<file path="src/rtl/shared_mem_arbiter_if.sv">
// rtl/shared_mem_arbiter_if.sv - requester and SRAM pin bundle for shared_mem_arbiter
interface shared_mem_arbiter_if;
  logic        if_req;
  logic [15:0] if_addr;
  logic [15:0] if_rdata;
  logic        if_done;
  logic        if_stall;
  logic        mem_rd;
  logic        mem_wr;
  logic [15:0] mem_addr;
  logic [15:0] mem_wdata;
  logic [15:0] mem_rdata;
  logic        mem_done;
  logic        mem_stall;
  logic        ram_en_n;
  logic        ram_oe_n;
  logic        ram_we_n;
  logic [17:0] ram_addr;
  logic [15:0] ram_dout;
  logic        ram_dout_oe;
  logic [15:0] ram_din;

  modport slave (
    input  if_req, if_addr, mem_rd, mem_wr, mem_addr, mem_wdata, ram_din,
    output if_rdata, if_done, if_stall, mem_rdata, mem_done, mem_stall,
           ram_en_n, ram_oe_n, ram_we_n, ram_addr, ram_dout, ram_dout_oe
  );

  modport master (
    output if_req, if_addr, mem_rd, mem_wr, mem_addr, mem_wdata, ram_din,
    input  if_rdata, if_done, if_stall, mem_rdata, mem_done, mem_stall,
           ram_en_n, ram_oe_n, ram_we_n, ram_addr, ram_dout, ram_dout_oe
  );
endinterface

</file>
<file path="src/rtl/shared_mem_arbiter.sv">
// rtl/shared_mem_arbiter.sv - IF/MEM arbiter sequencing setup/strobe/hold on one SRAM port
module shared_mem_arbiter #(
  parameter int STROBE_CYCLES = 2,
  parameter int MAX_MEM_BURST = 3
) (
  input logic                 CLK,
  input logic                 RST,
  shared_mem_arbiter_if.slave bus
);

  typedef enum logic [1:0] {IDLE, SETUP, STROBE, HOLD} state_t;

  localparam logic [3:0] STROBE_LAST = 4'(STROBE_CYCLES - 1);
  localparam logic [2:0] BURST_MAX   = 3'(MAX_MEM_BURST);

  state_t      state;
  state_t      state_nxt;
  logic [3:0]  strobe_cnt;
  logic [2:0]  burst;
  logic        g_mem;
  logic        g_we;
  logic [15:0] g_addr;
  logic [15:0] g_wdata;
  logic [15:0] if_rdata_r;
  logic [15:0] mem_rdata_r;

  logic mem_valid;
  logic arb_open;
  logic if_cand;
  logic mem_cand;
  logic grant_if;
  logic grant_mem;
  logic grant;
  logic last_strobe;

  // Arbitration: MEM first, unless IF has waited out a full MEM burst; the owner finishing in HOLD is excluded
  always_comb begin
    mem_valid   = bus.mem_rd ^ bus.mem_wr;
    arb_open    = (state == IDLE) || (state == HOLD);
    if_cand     = bus.if_req && !((state == HOLD) && !g_mem);
    mem_cand    = mem_valid && !((state == HOLD) && g_mem);
    grant_if    = arb_open && if_cand && (!mem_cand || (burst == BURST_MAX));
    grant_mem   = arb_open && mem_cand && !grant_if;
    grant       = grant_if || grant_mem;
    last_strobe = (state == STROBE) && (strobe_cnt == 4'd0);
  end

  // Access sequencer state register
  always_ff @(posedge CLK or negedge RST) begin
    if (!RST) state <= IDLE;
    else      state <= state_nxt;
  end

  // Next-state: back-to-back accesses go HOLD -> SETUP with no idle gap
  always_comb begin
    state_nxt = state;
    unique case (state)
      IDLE:    if (grant) state_nxt = SETUP;
      SETUP:   state_nxt = STROBE;
      STROBE:  if (strobe_cnt == 4'd0) state_nxt = HOLD;
      HOLD:    state_nxt = grant ? SETUP : IDLE;
      default: state_nxt = IDLE;
    endcase
  end

  // Grant latch so requester inputs may move while the access is in flight
  always_ff @(posedge CLK or negedge RST) begin
    if (!RST) begin
      g_mem   <= 1'b0;
      g_we    <= 1'b0;
      g_addr  <= 16'h0000;
      g_wdata <= 16'h0000;
    end else if (grant) begin
      g_mem   <= grant_mem;
      g_we    <= grant_mem && bus.mem_wr;
      g_addr  <= grant_mem ? bus.mem_addr : bus.if_addr;
      g_wdata <= grant_mem ? bus.mem_wdata : 16'h0000;
    end
  end

  // Strobe length down-counter, loaded while in SETUP
  always_ff @(posedge CLK or negedge RST) begin
    if (!RST)                                   strobe_cnt <= 4'd0;
    else if (state == SETUP)                    strobe_cnt <= STROBE_LAST;
    else if (state == STROBE && strobe_cnt != 0) strobe_cnt <= strobe_cnt - 4'd1;
  end

  // Consecutive MEM grants while IF is requesting; saturates rather than wrapping
  always_ff @(posedge CLK or negedge RST) begin
    if (!RST) begin
      burst <= 3'd0;
    end else if (grant_if) begin
      burst <= 3'd0;
    end else if (grant_mem) begin
      if (!bus.if_req)         burst <= 3'd0;
      else if (burst != 3'd7)  burst <= burst + 3'd1;
    end
  end

  // Read data captured on the last strobe edge, held until that requester's next read
  always_ff @(posedge CLK or negedge RST) begin
    if (!RST) begin
      if_rdata_r  <= 16'h0000;
      mem_rdata_r <= 16'h0000;
    end else if (last_strobe && !g_we) begin
      if (g_mem) mem_rdata_r <= bus.ram_din;
      else       if_rdata_r  <= bus.ram_din;
    end
  end

  // Pin and handshake decode from the registered state
  always_comb begin
    bus.ram_en_n    = (state == IDLE);
    bus.ram_oe_n    = !((state == STROBE) && !g_we);
    bus.ram_we_n    = !((state == STROBE) && g_we);
    bus.ram_dout_oe = (state != IDLE) && g_we;
    bus.ram_addr    = {2'b00, g_addr};
    bus.ram_dout    = g_wdata;
    bus.if_rdata    = if_rdata_r;
    bus.mem_rdata   = mem_rdata_r;
    bus.if_done     = (state == HOLD) && !g_mem;
    bus.mem_done    = (state == HOLD) && g_mem;
    bus.if_stall    = bus.if_req && !bus.if_done;
    bus.mem_stall   = mem_valid && !bus.mem_done;
  end

endmodule

</file>
<file path="src/flat_wrapper.sv">
// flat-port wrapper written by rule: the top's interface ports become plain ports
module shared_mem_arbiter_flat 
#(
  parameter int STROBE_CYCLES = 2,
  parameter int MAX_MEM_BURST = 3
)
  (CLK, RST, bus_if_req, bus_if_addr, bus_mem_rd, bus_mem_wr, bus_mem_addr, bus_mem_wdata, bus_ram_din, bus_if_rdata, bus_if_done, bus_if_stall, bus_mem_rdata, bus_mem_done, bus_mem_stall, bus_ram_en_n, bus_ram_oe_n, bus_ram_we_n, bus_ram_addr, bus_ram_dout, bus_ram_dout_oe);
  shared_mem_arbiter_if bus_i ();
  input logic CLK;
  input logic RST;
  input wire logic [$bits(bus_i.if_req)-1:0] bus_if_req;
  input wire logic [$bits(bus_i.if_addr)-1:0] bus_if_addr;
  input wire logic [$bits(bus_i.mem_rd)-1:0] bus_mem_rd;
  input wire logic [$bits(bus_i.mem_wr)-1:0] bus_mem_wr;
  input wire logic [$bits(bus_i.mem_addr)-1:0] bus_mem_addr;
  input wire logic [$bits(bus_i.mem_wdata)-1:0] bus_mem_wdata;
  input wire logic [$bits(bus_i.ram_din)-1:0] bus_ram_din;
  output wire logic [$bits(bus_i.if_rdata)-1:0] bus_if_rdata;
  output wire logic [$bits(bus_i.if_done)-1:0] bus_if_done;
  output wire logic [$bits(bus_i.if_stall)-1:0] bus_if_stall;
  output wire logic [$bits(bus_i.mem_rdata)-1:0] bus_mem_rdata;
  output wire logic [$bits(bus_i.mem_done)-1:0] bus_mem_done;
  output wire logic [$bits(bus_i.mem_stall)-1:0] bus_mem_stall;
  output wire logic [$bits(bus_i.ram_en_n)-1:0] bus_ram_en_n;
  output wire logic [$bits(bus_i.ram_oe_n)-1:0] bus_ram_oe_n;
  output wire logic [$bits(bus_i.ram_we_n)-1:0] bus_ram_we_n;
  output wire logic [$bits(bus_i.ram_addr)-1:0] bus_ram_addr;
  output wire logic [$bits(bus_i.ram_dout)-1:0] bus_ram_dout;
  output wire logic [$bits(bus_i.ram_dout_oe)-1:0] bus_ram_dout_oe;
  assign bus_i.if_req = bus_if_req;
  assign bus_i.if_addr = bus_if_addr;
  assign bus_i.mem_rd = bus_mem_rd;
  assign bus_i.mem_wr = bus_mem_wr;
  assign bus_i.mem_addr = bus_mem_addr;
  assign bus_i.mem_wdata = bus_mem_wdata;
  assign bus_i.ram_din = bus_ram_din;
  assign bus_if_rdata = bus_i.if_rdata;
  assign bus_if_done = bus_i.if_done;
  assign bus_if_stall = bus_i.if_stall;
  assign bus_mem_rdata = bus_i.mem_rdata;
  assign bus_mem_done = bus_i.mem_done;
  assign bus_mem_stall = bus_i.mem_stall;
  assign bus_ram_en_n = bus_i.ram_en_n;
  assign bus_ram_oe_n = bus_i.ram_oe_n;
  assign bus_ram_we_n = bus_i.ram_we_n;
  assign bus_ram_addr = bus_i.ram_addr;
  assign bus_ram_dout = bus_i.ram_dout;
  assign bus_ram_dout_oe = bus_i.ram_dout_oe;
  shared_mem_arbiter #(.STROBE_CYCLES(STROBE_CYCLES), .MAX_MEM_BURST(MAX_MEM_BURST)) u_core (.CLK(CLK), .RST(RST), .bus(bus_i));
endmodule
</file>
<file path="config.mk">
export PLATFORM = ihp-sg13g2
export DESIGN_NAME = shared_mem_arbiter_flat
export DESIGN_NICKNAME = d
export VERILOG_FILES = /design/src/rtl/shared_mem_arbiter_if.sv /design/src/rtl/shared_mem_arbiter.sv /design/src/flat_wrapper.sv
export SDC_FILE = /design/constraint.sdc
export NUM_CORES = 1
export LEC_CHECK = 0
export ABC_AREA = 1
export BUFFER_PORTS_ARGS = -buffer_cell sg13g2_buf_2
export CORE_UTILIZATION = 54
export DETAILED_ROUTE_END_ITERATION = 10
export HOLD_SLACK_MARGIN = 0.15
export PLACE_DENSITY_LB_ADDON = 0.2
export REMOVE_ABC_BUFFERS = 1
export SETUP_SLACK_MARGIN = 0.05
export SYNTH_ARGS = -nofsm -noshare
export SYNTH_HDL_FRONTEND = slang
export SYNTH_SLANG_ARGS = --single-unit
</file>
<file path="constraint.sdc">
create_clock -name CLK -period 2.7 [get_ports CLK]
set_input_delay 0.27 -clock CLK [delete_from_list [all_inputs] [get_ports CLK]]
set_output_delay 0.27 -clock CLK [all_outputs]
set_load 0.01 [all_outputs]
</file>
Word-level counts from Yosys, hierarchy flattened
Index checks and enable logic that the tools add are counted.
- flip-flop bits (word level): 75
- bits of input ports: 69
- memories kept: 0
- logic and storage cells: 69
- bits in latches: 0
- bits in read-only memories: 0
- RAM bits: 0
- multipliers: 0
- equal/unequal tests: 8
- bitwise gates (word level): 2
- divide/modulo/power cells: 0
- mux-type cells: 12
- reductions and logical operators: 36
- magnitude comparators: 0
- shifts and indexed selects: 0
- $add $sub $neg: 2
- operators with widths (cell ; number):
    2-to-1 mux 16 bit ; 2
    logical AND 1 bit ; 15
    2-to-1 mux 3 bit ; 4
    zero test 1 bit ; 8
    2-to-1 mux 4 bit ; 2
    case mux 2 bit (4 select lines) ; 1
    AND reduction 2 bit ; 4
    nonzero test 2 bit ; 3
    == test 2 bit, second input constant ; 2
    zero test 4 bit ; 1
    2-to-1 mux 2 bit ; 2
    nonzero test 4 bit ; 1
    subtractor 4 x 1 -> 4 bit, second input constant ; 1
    adder 3 x 1 -> 3 bit, second input constant ; 1
    == test 3 x 2 -> 1 bit, second input constant ; 1
    logical OR 1 bit ; 3
    != test 3 x 1 -> 1 bit, second input constant ; 1
    != test 3 bit, second input constant ; 1
    == test 2 x 1 -> 1 bit, second input constant ; 1
    zero test 2 bit ; 1
    != test 2 x 1 -> 1 bit, second input constant ; 1
    != test 2 bit, second input constant ; 1
    2-to-1 mux 1 bit ; 1
    NOT 1 bit ; 1
    XOR 1 bit ; 1

Depth between registers and ports, before layout
Gate-level depths: netlist (run 1).
- word-level depth: 12
- gate-level depth with buffers: 9
- mapped depth without buffers: 9

Least setup slack after synthesis (run 1)
Ideal clock, no wire load.
- path type: input to register
- start: input port bus_mem_wr
- end: register u_core.g_addr[10]
- stages on the path: 7
- arrival time: 0.998 ns
- buffers on the path: 1
- slack: 1.582 ns
- data required time: 2.580 ns
- path through: xor2_1 nand2_2 nor2_2 buf_1 nand3_1 nand3_1 nand2_1
- cells in the longest elaborated chain, start to end: 8
- elaborated cells between the ends (all ways): 10
- classes of those cells: 1 x mux; 1 x bitwise; 8 x reduce/logical
- RTL lines (element ; line ; text):
    start: declaration ; flat_wrapper.sv:14 ; input wire logic [$bits(bus_i.mem_wr)-1:0] bus_mem_wr;
    XOR 1 bit (*) ; shared_mem_arbiter.sv:38 ; mem_valid = bus.mem_rd ^ bus.mem_wr;
    logical AND 1 bit (*) ; shared_mem_arbiter.sv:41 ; mem_cand = mem_valid && !((state == HOLD) && g_mem);
    zero test 1 bit ; shared_mem_arbiter.sv:42 ; grant_if = arb_open && if_cand && (!mem_cand || (burst == BURST_MAX));
    logical OR 1 bit ; shared_mem_arbiter.sv:42 ;
    logical AND 1 bit ; shared_mem_arbiter.sv:42 ;
    zero test 1 bit ; shared_mem_arbiter.sv:43 ; grant_mem = arb_open && mem_cand && !grant_if;
    logical AND 1 bit ; shared_mem_arbiter.sv:43 ;
    2-to-1 mux 16 bit or logical OR 1 bit (tied branches) ; shared_mem_arbiter.sv:76, shared_mem_arbiter.sv:44 ;
    end signal: assignment ; shared_mem_arbiter.sv:76 ; g_addr <= grant_mem ? bus.mem_addr : bus.if_addr;
    end: declaration ; shared_mem_arbiter.sv:22 ; logic [15:0] g_addr;
Mark *: on every way between the ends. The rest lies on a longest branch, timed or not.
A chain may end at the register's enable or synchronous reset.

Final worst setup path (run 1)
- start: input port bus_mem_wr
- end: register u_core.g_addr[15]
The elaborated chain is that of the path after synthesis.

==> results.txt, run 1 <==
----------------------------------------------------
[Floorplanning]
  Total number of placement rows ... 27
  Initial cell density of the core ... 56.7%
  DIE HEIGHT ... 142 um
  Die span in x ... between 100 and 150 um
  Die area ... 0.0201 mm^2
  Number of tap instances ... 0
  Core outline area ... 0.0108 mm^2
  Top-level port count ... 143

[Clock network]
  H-tree lvl count ... 4
  Clock Pin Slew Worst Setup and Hold Paths ... about 0.03 ns
  Clock tree from TritonCTS ... done
  Clock sinks ... 75
  Clock tree root driver cell ... buf_4
  Number of instances resized during post-cts repair ... 0
  Setup fix buffers added after clock tree synthesis ... 0
  Worst-Skew Late Latency ... 0.33 ns
  CTS buffer count ... 17
  CTS Hold Bufs ... 35
  Buffer levels on the longest clock path ... 2

[Run status]
  Outcome ... finished, violations left
  Violations in the final reports ... fanout limit

[Timing]
  Number of max-fanout violations in the final report ... 1
  Unrepaired setup endpoints after global routing ... no
  Setup clock skew after layout ... 0.00433 ns
  Final clock period utilization by the worst path ... 64.0%
  Post-layout min period ... roughly 1.7 ns
  Final Max Slew Viols ... 0
  Worst hold slack across all endpoints ... between 0.15 and 0.2 ns
  Slew HR ... 90.8%
  Total of endpoints with negative setup slack in the final report ... 0
  Final sum of negative setup slack ... 0 ns
  Least-Margin Pin Slew ... ~0.23 ns
  Hold Vio Cnt, Final ... 0
  Fmax ... 579 MHz

[Setup path]
  Crit-path slowest cell ... dlygate4sd3_1
  Critical path arrival ... 1.94 ns
  Register-to-register path setup slack ... approximately 1.1 ns
  Reg-to-Reg End ... u_core.g_addr[15]
  Sequence of cells on the critical path ... dlygate4sd3_1 -> buf_2 -> xor2_1 -> nand2_2 -> a21oi_2 -> buf_1 -> buf_1 -> nand3_1 -> nand3_1 -> dlygate4sd3_1
  Top fanout value on the critical path ... 8
  Logic depth of the worst register-to-register path ... 10
  Endpoint type of the worst setup path ... flop
  Required time at the worst-slack endpoint ... roughly 2.9 ns
  Kind of launch point of the worst setup path ... primary input
  Start point of the critical path ... bus_mem_wr
  Launching point of the worst reg2reg path ... u_core.state[0]
  Max stage delay on crit path ... around 0.36 ns
  Destination of the critical timing path ... u_core.g_addr[15]
  Type of the worst setup path ... primary input to flop

[GRT]
  Via count of the first global-routing pass ... 3,359
  Antenna violations before repair ... 0
  Total routing usage reported by global routing ... 9.90%
  First-pass GRT wire length ... about 22,000 um
  Largest net degree at the start of global routing ... 17
  Final global-route overflow total ... 0

[Synth]
  Cell area after synthesis ... between 0.006 and 0.007 mm^2
  Number of different library cells in the post-synthesis netlist ... 19
  Cells taking the most area after synthesis ... dfrbpq_1 (60%), nand2_1 (11%), o21ai_1 (7.8%)
  Cell type contributing the most total cell area after synthesis ... dfrbpq_1
  Flops & latches, synth ... 75
  Synthesized instance count ... a little under 400
  Sequential-to-total area share from yosys stat ... 59.9%
  Avg Cell Area, Syn ... 15.7 um^2
  Share of the synthesized area in the top cell type ... 59.9%
  Number of warnings issued by yosys ... 1

[Drt]
  Detail Route Metal3 WL ... 6200 um
  DRC violation total after the first TritonRoute iteration ... ~180
  Wire length per cell after detailed routing ... 23.6 um
  Routed wire length ... 14,300 um
  Routed vias ... approximately 3.2k
  Total Metal4 wirelength after detailed routing ... between 500 and 600 um
  Ratio of routed vias to standard cells ... 5.32
  Total routed wire length on the Metal2 layer ... 7530 um
  DRC Markers ... 0
  Number of routed nets with antenna violations ... 0
  Total iterations of the first detailed-routing run ... 4
  Highest routed layer ... Metal4

[Pwr]
  Worst VDD drop ... 6.29 mV
  Power per standard cell area ... 529 mW/mm^2
  Static Leakage ... 215 nW

[Finish]
  Share of final-layout standard cells stronger than drive strength 1 ... 27.6%
  Total Nets Final ... 672
  Most frequent cells in the layout ... buf_2 (141), nand2_1 (94), dfrbpq_1 (75)
  Number of fillers in the final layout ... approximately 440
  Number of standard cells in the final layout excluding fillers ... about 610
  Diodes inserted ... 0
  Final design instance area without fill ... approximately 0.0085 mm^2
  Most common library cell in the layout ignoring fill and taps ... buf_2
  Relative area change from synthesis to final layout ... 38.8%

[Placement]
  HPWL after detailed placement ... about 11,000 um
  Last weighted congestion value of the routability-driven placer ... 0.571
  Area post-placement ... 0.00753 mm^2
  Post-placement cell count ... approximately 550
  Number of input and output port buffers inserted ... between 100 and 150

[Hold path]
  Type of the worst min-delay path ... primary input to async pin

[Job]
  Maximum capacitance violations ... 0

----------------------------------------------------
-- critical path: cells and delay by family --
kind	cells	cell delay, ns
xor+xnor	1	0.14
simple gates	3	0.27
buf+inv	5	1.18
compound gates	1	0.09
-- per-layer routing --
layer | up-vias | global-route usage [%]
Metal4 | 0 | 0.349
Metal2 | 1437 | 25.6
Metal5 | - | 0
Metal3 | 83 | 14.9
Metal1 | 1702 | -
-- per-stage QoR --
stage                     power [W]  setup WS [ns]  util [%]
after CTS                   0.00453           1.00      78.7
final                       0.00451          0.972      78.7
after global routing        0.00477          0.891      78.7
after detailed placement    0.00375           1.14      69.6
after global placement      0.00370           1.22      69.6
after floorplan             0.00307           1.22         -
-- cell usage after synthesis, drive strengths merged --
| library cell | count |
|---|---|
| dfrbpq | 75 |
| nor3 | 2 |
| nand2 | 99 |
| a21o | 1 |
| buf | 18 |
| xnor2 | 1 |
| nand3 | 39 |
| xor2 | 1 |
| inv | 62 |
| a21oi | 5 |
| tielo | 1 |
| o21ai | 53 |
| nor2b | 4 |
| nand2b | 18 |
| nor2 | 11 |
-- state kept, by name (all words and copies together) (netlist names) --
name,cells
u_core.g_mem,1
u_core.burst,3
u_core.bus.ram_dout,16
u_core.bus.mem_rdata,16
u_core.bus.if_rdata,16
u_core.g_addr,16
u_core.strobe_cnt,4
u_core.g_we,1
u_core.state,2
-- report_power, final --
| group | internal, W | switching (W) |
|---|---|---|
| Combinational | 0.000597 | 0.000761 |
| Sequential | 0.00222 | 0.000192 |
| Clock | 0.000451 | 0.000284 |
-- cell families (layout without fill, tap and decap cells) --
logic type | after synthesis | after routing | share of synthesized area, %
simple gates | 173 | 173 | 22.8
xor+xnor | 2 | 2 | 0.473
other cells | 1 | 2 | 0.118
flops | 75 | 75 | 59.9
compound gates | 59 | 59 | 8.87
buf+inv | 80 | 295 | 7.89
-- how the worst min path moves through the flow --
stage,from,to,slack (ns),cells after the start
6_report,RST,u_core.bus.ram_dout[11],0.18,1
5_1_grt,bus_if_addr[10],u_core.g_addr[10],0.15,4
4_1_cts,bus_if_addr[4],u_core.g_addr[4],0.16,4
3_5_place_dp,u_core.strobe_cnt[3],u_core.strobe_cnt[3],0.28,2
3_3_place_gp,u_core.strobe_cnt[3],u_core.strobe_cnt[3],0.26,2
2_1_floorplan,u_core.strobe_cnt[3],u_core.strobe_cnt[3],0.25,2
-- cell type report --
type                       instances  area, um^2  area share [%]
multi-input combinational        234        1970            23.1
clock inverter                     5        27.2           0.319
tie                                2        14.5           0.170
clock buffer                      17         392            4.60
inverter                          62         337            3.96
timing repair buffer             211        2100            24.7
sequential                        75        3670            43.1
Power figures use the tool's default switching activity.
==> inputs of run 2 (changes only) <==
CORE_UTILIZATION = 45   (was 54)
clock period = 1.4 ns   (was 2.7 ns; I/O delays follow)
==> results.txt, run 2 (synthesis results as in run 1) <==
----------------------------------------------------
[Floorplanning]
  Top-level port count ... 143
  Die span in x ... 152 um
  Initial cell density of the core ... 46.6%
  DIE HEIGHT ... 152 um
  Die area ... 0.0230 mm^2
  Core outline area ... 0.0132 mm^2
  Total number of placement rows ... 30
  Number of tap instances ... 0

[Setup path]
  Logic depth of the worst register-to-register path ... 9
  Type of the worst setup path ... primary input to flop
  Destination of the critical timing path ... u_core.g_addr[5]
  Critical path arrival ... 1.47 ns
  Top fanout value on the critical path ... 8
  Register-to-register path setup slack ... 0.16 ns
  Reg-to-Reg End ... u_core.g_addr[5]
  Required time at the worst-slack endpoint ... 1.62 ns
  Start point of the critical path ... bus_mem_wr
  Launching point of the worst reg2reg path ... u_core.state[0]
  Endpoint type of the worst setup path ... flop
  Kind of launch point of the worst setup path ... primary input

[Timing]
  Fmax ... 799 MHz
  Slew HR ... 90.8%
  Setup clock skew after layout ... approximately 0.0039 ns
  Final sum of negative setup slack ... 0 ns
  Final Max Slew Viols ... 0
  Post-layout min period ... between 1 and 1.5 ns
  Unrepaired setup endpoints after global routing ... yes
  Hold Vio Cnt, Final ... 0
  Number of max-fanout violations in the final report ... 1
  Total of endpoints with negative setup slack in the final report ... 0
  Least-Margin Pin Slew ... 0.230 ns
  Final clock period utilization by the worst path ... 89.4%

[Finish]
  Relative area change from synthesis to final layout ... 50.2%
  Most frequent cells in the layout ... buf_2 (146), nand2_1 (94), dfrbpq_1 (75)
  Total Nets Final ... 716
  Final design instance area without fill ... between 0.009 and 0.01 mm^2
  Diodes inserted ... 0
  Share of final-layout standard cells stronger than drive strength 1 ... 27.5%
  Finished Core Util ... 70.0%
  Most common library cell in the layout ignoring fill and taps ... buf_2

[Pwr]
  Power per standard cell area ... 973 mW/mm^2
  Static Leakage ... 330 nW
  Post-route total power ... 0.00897 W
  Worst VDD drop ... 15.3 mV

[Drt]
  Wire length per cell after detailed routing ... 24.3 um
  Detail Route Metal3 WL ... about 6900 um
  Total Metal4 wirelength after detailed routing ... 482 um
  Routed wire length ... 15,800 um
  Number of routed nets with antenna violations ... 0
  Routed vias ... 3,447
  DRC Markers ... 0
  DRC violation total after the first TritonRoute iteration ... 172
  Total iterations of the first detailed-routing run ... 4
  Total routed wire length on the Metal2 layer ... 8450 um
  Ratio of routed vias to standard cells ... 5.30

[GRT]
  First-pass GRT wire length ... 25,100 um
  Total routing usage reported by global routing ... 9.50%
  Final global-route overflow total ... 0
  Largest net degree at the start of global routing ... 17
  Via count of the first global-routing pass ... between 3k and 4k
  Antenna violations before repair ... 0

[Placement]
  Area post-placement ... roughly 0.0076 mm^2
  Last weighted congestion value of the routability-driven placer ... 0.578
  Number of input and output port buffers inserted ... 140
  HPWL after detailed placement ... 10,900 um

[Clock network]
  Buffer levels on the longest clock path ... 2
  Clock Pin Slew Worst Setup and Hold Paths ... about 0.03 ns
  Clock tree root driver cell ... buf_4
  Worst-Skew Late Latency ... between 0.3 and 0.4 ns
  Clock sinks ... between 70 and 80
  Clock tree from TritonCTS ... done
  H-tree lvl count ... 4
  CTS buffer count ... 17

[Hold path]
  Startpoint of the most critical hold path ... bus_mem_rd
  Type of the worst min-delay path ... primary input to flop

[Run status]
  Violations in the final reports ... fanout limit
  Outcome ... finished, violations left

[Job]
  Maximum capacitance violations ... 0

----------------------------------------------------
-- run 2: cell types whose count changed in the layout (fill, tap and decap cells not counted), moves of 2 or more --
cell,delta
buf_1,+2
buf_2,+5
buf_8,+4
dlygate4sd3_1,+32
-- run 2: layout make-up --
class / count / area, um^2
multi-input combinational: 234 / 1980
inverter: 62 / 339
tie: 2 / 14.5
clock inverter: 5 / 27.2
sequential: 75 / 3670
timing repair buffer: 255 / 2800
clock buffer: 17 / 392
fill: 591 / 3950
-- run 2: through the flow --
stage | hold WS, ns | setup WS (ns) | cells
5_1_grt | 0.305 | 0.0385 | 650
2_1_floorplan | 0.237 | -0.0774 | 373
3_3_place_gp | 0.261 | 0.140 | 554
6_report | 0.279 | 0.148 | 650
4_1_cts | 0.208 | 0.109 | 643
3_5_place_dp | 0.281 | 0.125 | 554
-- run 2: how the worst min path moves through the flow --
stage,end,depth (start not counted)
after floorplan,u_core.burst[0],0
after global placement,u_core.strobe_cnt[3],2
after detailed placement,u_core.bus.if_rdata[6],2
after CTS,u_core.g_we,6
after global routing,u_core.g_addr[13],2
final,u_core.burst[1],8
-- run 2: timing repair --
item	4_1_cts	5_1_grt
resized for setup	0	4
setup endpoints to repair	0	46
hold buffers	67	0
setup buffers	0	7
hold endpoints to repair	70	0
-- run 2: critical path, cell delays in order --
cell	delay [ns]
dlygate4sd3_1	0.35
buf_2	0.09
xor2_1	0.14
nand2_2	0.11
a21oi_2	0.10
buf_1	0.18
buf_1	0.19
nand3_1	0.12
nand2_1	0.04
-- run 2: power breakdown --
group	internal (W)	switching, W
Clock	0.000871	0.000559
Sequential	0.00429	0.000370
Combinational	0.00133	0.00154
-- run 2: routing by layer --
layer   track usage (%)  part of all wire, %  up-vias
Metal1                -                    -     1797
Metal2             24.1                   53     1579
Metal3             14.5                   44       71
Metal4            0.589                  3.0        0
Metal5                0                    0        -
==> inputs of run 3 (changes only) <==
CORE_ASPECT_RATIO = 1.75   (was unset)
REMOVE_ABC_BUFFERS = unset   (was 1)
==> results.txt, run 3 (synthesis results as in run 1) <==
----------------------------------------------------
[Finish]
  Final design instance area without fill ... 0.00950 mm^2
  Total Nets Final ... 711
  Diodes inserted ... 0
  Number of standard cells in the final layout excluding fillers ... 645
  Share of final-layout standard cells stronger than drive strength 1 ... about 27%
  Most common library cell in the layout ignoring fill and taps ... buf_2
  Relative area change from synthesis to final layout ... 54.7%
  Most frequent cells in the layout ... buf_2 (146), nand2_1 (94), dfrbpq_1 (75)
  Finished Core Util ... a little under three quarters

[Setup path]
  Cell repeated most along the worst path ... nand2_1
  Start point of the critical path ... u_core.state[0]
  Launching point of the worst reg2reg path ... u_core.state[0]
  Sequence of cells on the critical path ... nand2_1 -> nor2_1 -> nor2_2 -> inv_1 -> a21oi_2 -> inv_2 -> buf_8 -> buf_2 -> nand2_1 -> o21ai_1
  Type of the worst setup path ... flop to flop
  Endpoint type of the worst setup path ... flop
  CP delay by family, top ... simple AND/OR/NAND/NOR gates
  Critical path arrival ... 1.38 ns
  Required time at the worst-slack endpoint ... 1.56 ns
  Crit-path slowest cell ... dfrbpq_1
  Sum of buffers and inverters on the critical path ... 4
  Kind of launch point of the worst setup path ... flop
  Top fanout value on the critical path ... 8
  Max stage delay on crit path ... 0.23 ns

[Timing]
  Setup clock skew after layout ... 0.00558 ns
  Post-route worst setup slack ... 0.180 ns
  Post-layout min period ... 1.22 ns
  Total of endpoints with negative setup slack in the final report ... 0
  Number of max-fanout violations in the final report ... 1
  Least-Margin Pin Slew ... 0.232 ns
  Final clock period utilization by the worst path ... 87.2%
  Fmax ... 819 MHz
  Unrepaired setup endpoints after global routing ... no
  Hold Vio Cnt, Final ... 0
  Slew HR ... roughly 90%
  Final Max Slew Viols ... 0
  Final sum of negative setup slack ... 0 ns

[Floorplanning]
  Top-level port count ... 143
  Core outline area ... ~0.013 mm^2
  Number of tap instances ... 0
  Initial cell density of the core ... 46.2%
  Total number of placement rows ... 40
  Die area ... 0.0234 mm^2
  Die span in x ... 123 um
  DIE HEIGHT ... roughly 190 um

[Clock network]
  Clock tree root driver cell ... buf_8
  Clock Pin Slew Worst Setup and Hold Paths ... 0.03 ns
  CTS buffer count ... 17
  Clock sinks ... 75
  Buffer levels on the longest clock path ... 2
  H-tree lvl count ... 4
  Worst-Skew Late Latency ... 0.29 ns
  Clock tree from TritonCTS ... done

[Drt]
  Routed vias ... 3,329
  Routed wire length ... 15,200 um
  DRC Markers ... 0
  Ratio of routed vias to standard cells ... 5.16
  Wire length per cell after detailed routing ... 23.5 um
  Number of routed nets with antenna violations ... 0
  Total iterations of the first detailed-routing run ... 4
  DRC violation total after the first TritonRoute iteration ... around 160

[GRT]
  First-pass GRT wire length ... 23,300 um
  Final global-route overflow total ... 0
  Via count of the first global-routing pass ... around 3.5k
  Largest net degree at the start of global routing ... 17
  Total routing usage reported by global routing ... 9.03%
  Antenna violations before repair ... 0

[Placement]
  Last weighted congestion value of the routability-driven placer ... 0.554
  Area post-placement ... 0.00763 mm^2
  Number of input and output port buffers inserted ... 140
  HPWL after detailed placement ... 11,100 um
  Post-placement setup slack ... 0.123 ns
  Post-placement cell count ... 556

[Pwr]
  Static Leakage ... 326 nW
  Combinational group share of total power ... 28.1%
  Sw Ratio ... 26.1%
  Sequential Power Share ... 47.3%
  Power per standard cell area ... 1030 mW/mm^2
  Switching component of the power ... 0.00256 W
  Power share of the clock group ... 24.6%
  Worst VDD drop ... roughly 20 mV
  Cell internal pwr ... 0.00726 W

[Run status]
  Violations in the final reports ... fanout limit
  Outcome ... finished, violations left

[Job]
  Maximum capacitance violations ... 0

[Hold path]
  Type of the worst min-delay path ... primary input to async pin

----------------------------------------------------
## run 3: cell count changes in the layout (fill, tap and decap cells not counted)
cell / previous run / this run
buf_16: 0 / 16
buf_1: 37 / 35
dlygate4sd3_1: 67 / 66
buf_4: 2 / 1
buf_8: 20 / 3
## run 3: stage by stage
stage / hold slack (ns) / total power (W)
global placement: 0.261 / 0.00723
CTS: 0.224 / 0.00987
detailed placement: 0.271 / 0.00731
global route: 0.242 / 0.0104
finish: 0.231 / 0.00983
floorplan: 0.237 / 0.00600
## run 3: layout make-up
cell class	instances	area (um^2)
Timing Repair Buffer	250	2720
Tie cell	2	14.5
Clock inverter	5	27.2
Inverter	62	339
Sequential cell	75	3670
Fill cell	592	3780
Clock buffer	17	749
Multi-Input combinational cell	234	1980
## run 3: path summary, 6_finish.rpt
path	slack (ns)	depth (start not counted)	endpoint
min in group CLK	0.28	2	u_core.strobe_cnt[3]
max	0.18	10	u_core.bus.ram_dout[14]
min reg2reg	0.28	2	u_core.strobe_cnt[3]
max reg2reg	0.18	10	u_core.bus.ram_dout[14]
max in group asynchronous	0.86	3	u_core.bus.mem_rdata[5]
min	0.23	2	u_core.bus.ram_dout[14]
## run 3: power groups by stage
stage	combinational (W)	sequential, W	clock [W]
final	0.00276	0.00465	0.00242
after global routing	0.00308	0.00474	0.00254
after CTS	0.00275	0.00467	0.00245
after detailed placement	0.00263	0.00468	0
after global placement	0.00256	0.00467	0
after floorplan	0.00123	0.00477	0
## run 3: repair_timing
action                                  4_1_cts  5_1_grt
gates resized for setup                       0        4
endpoints found under the hold margin        66        0
hold buffers                                 66        0
setup buffers                                 0        1
endpoints found under the setup margin        0       34
## run 3: routing by layer
| layer | GRT usage, % | wire (um) |
|---|---|---|
| Metal5 | 0 | 0 |
| Metal2 | 25.0 | 9050 |
| Metal4 | 0 | 183 |
| Metal3 | 12.7 | 5960 |
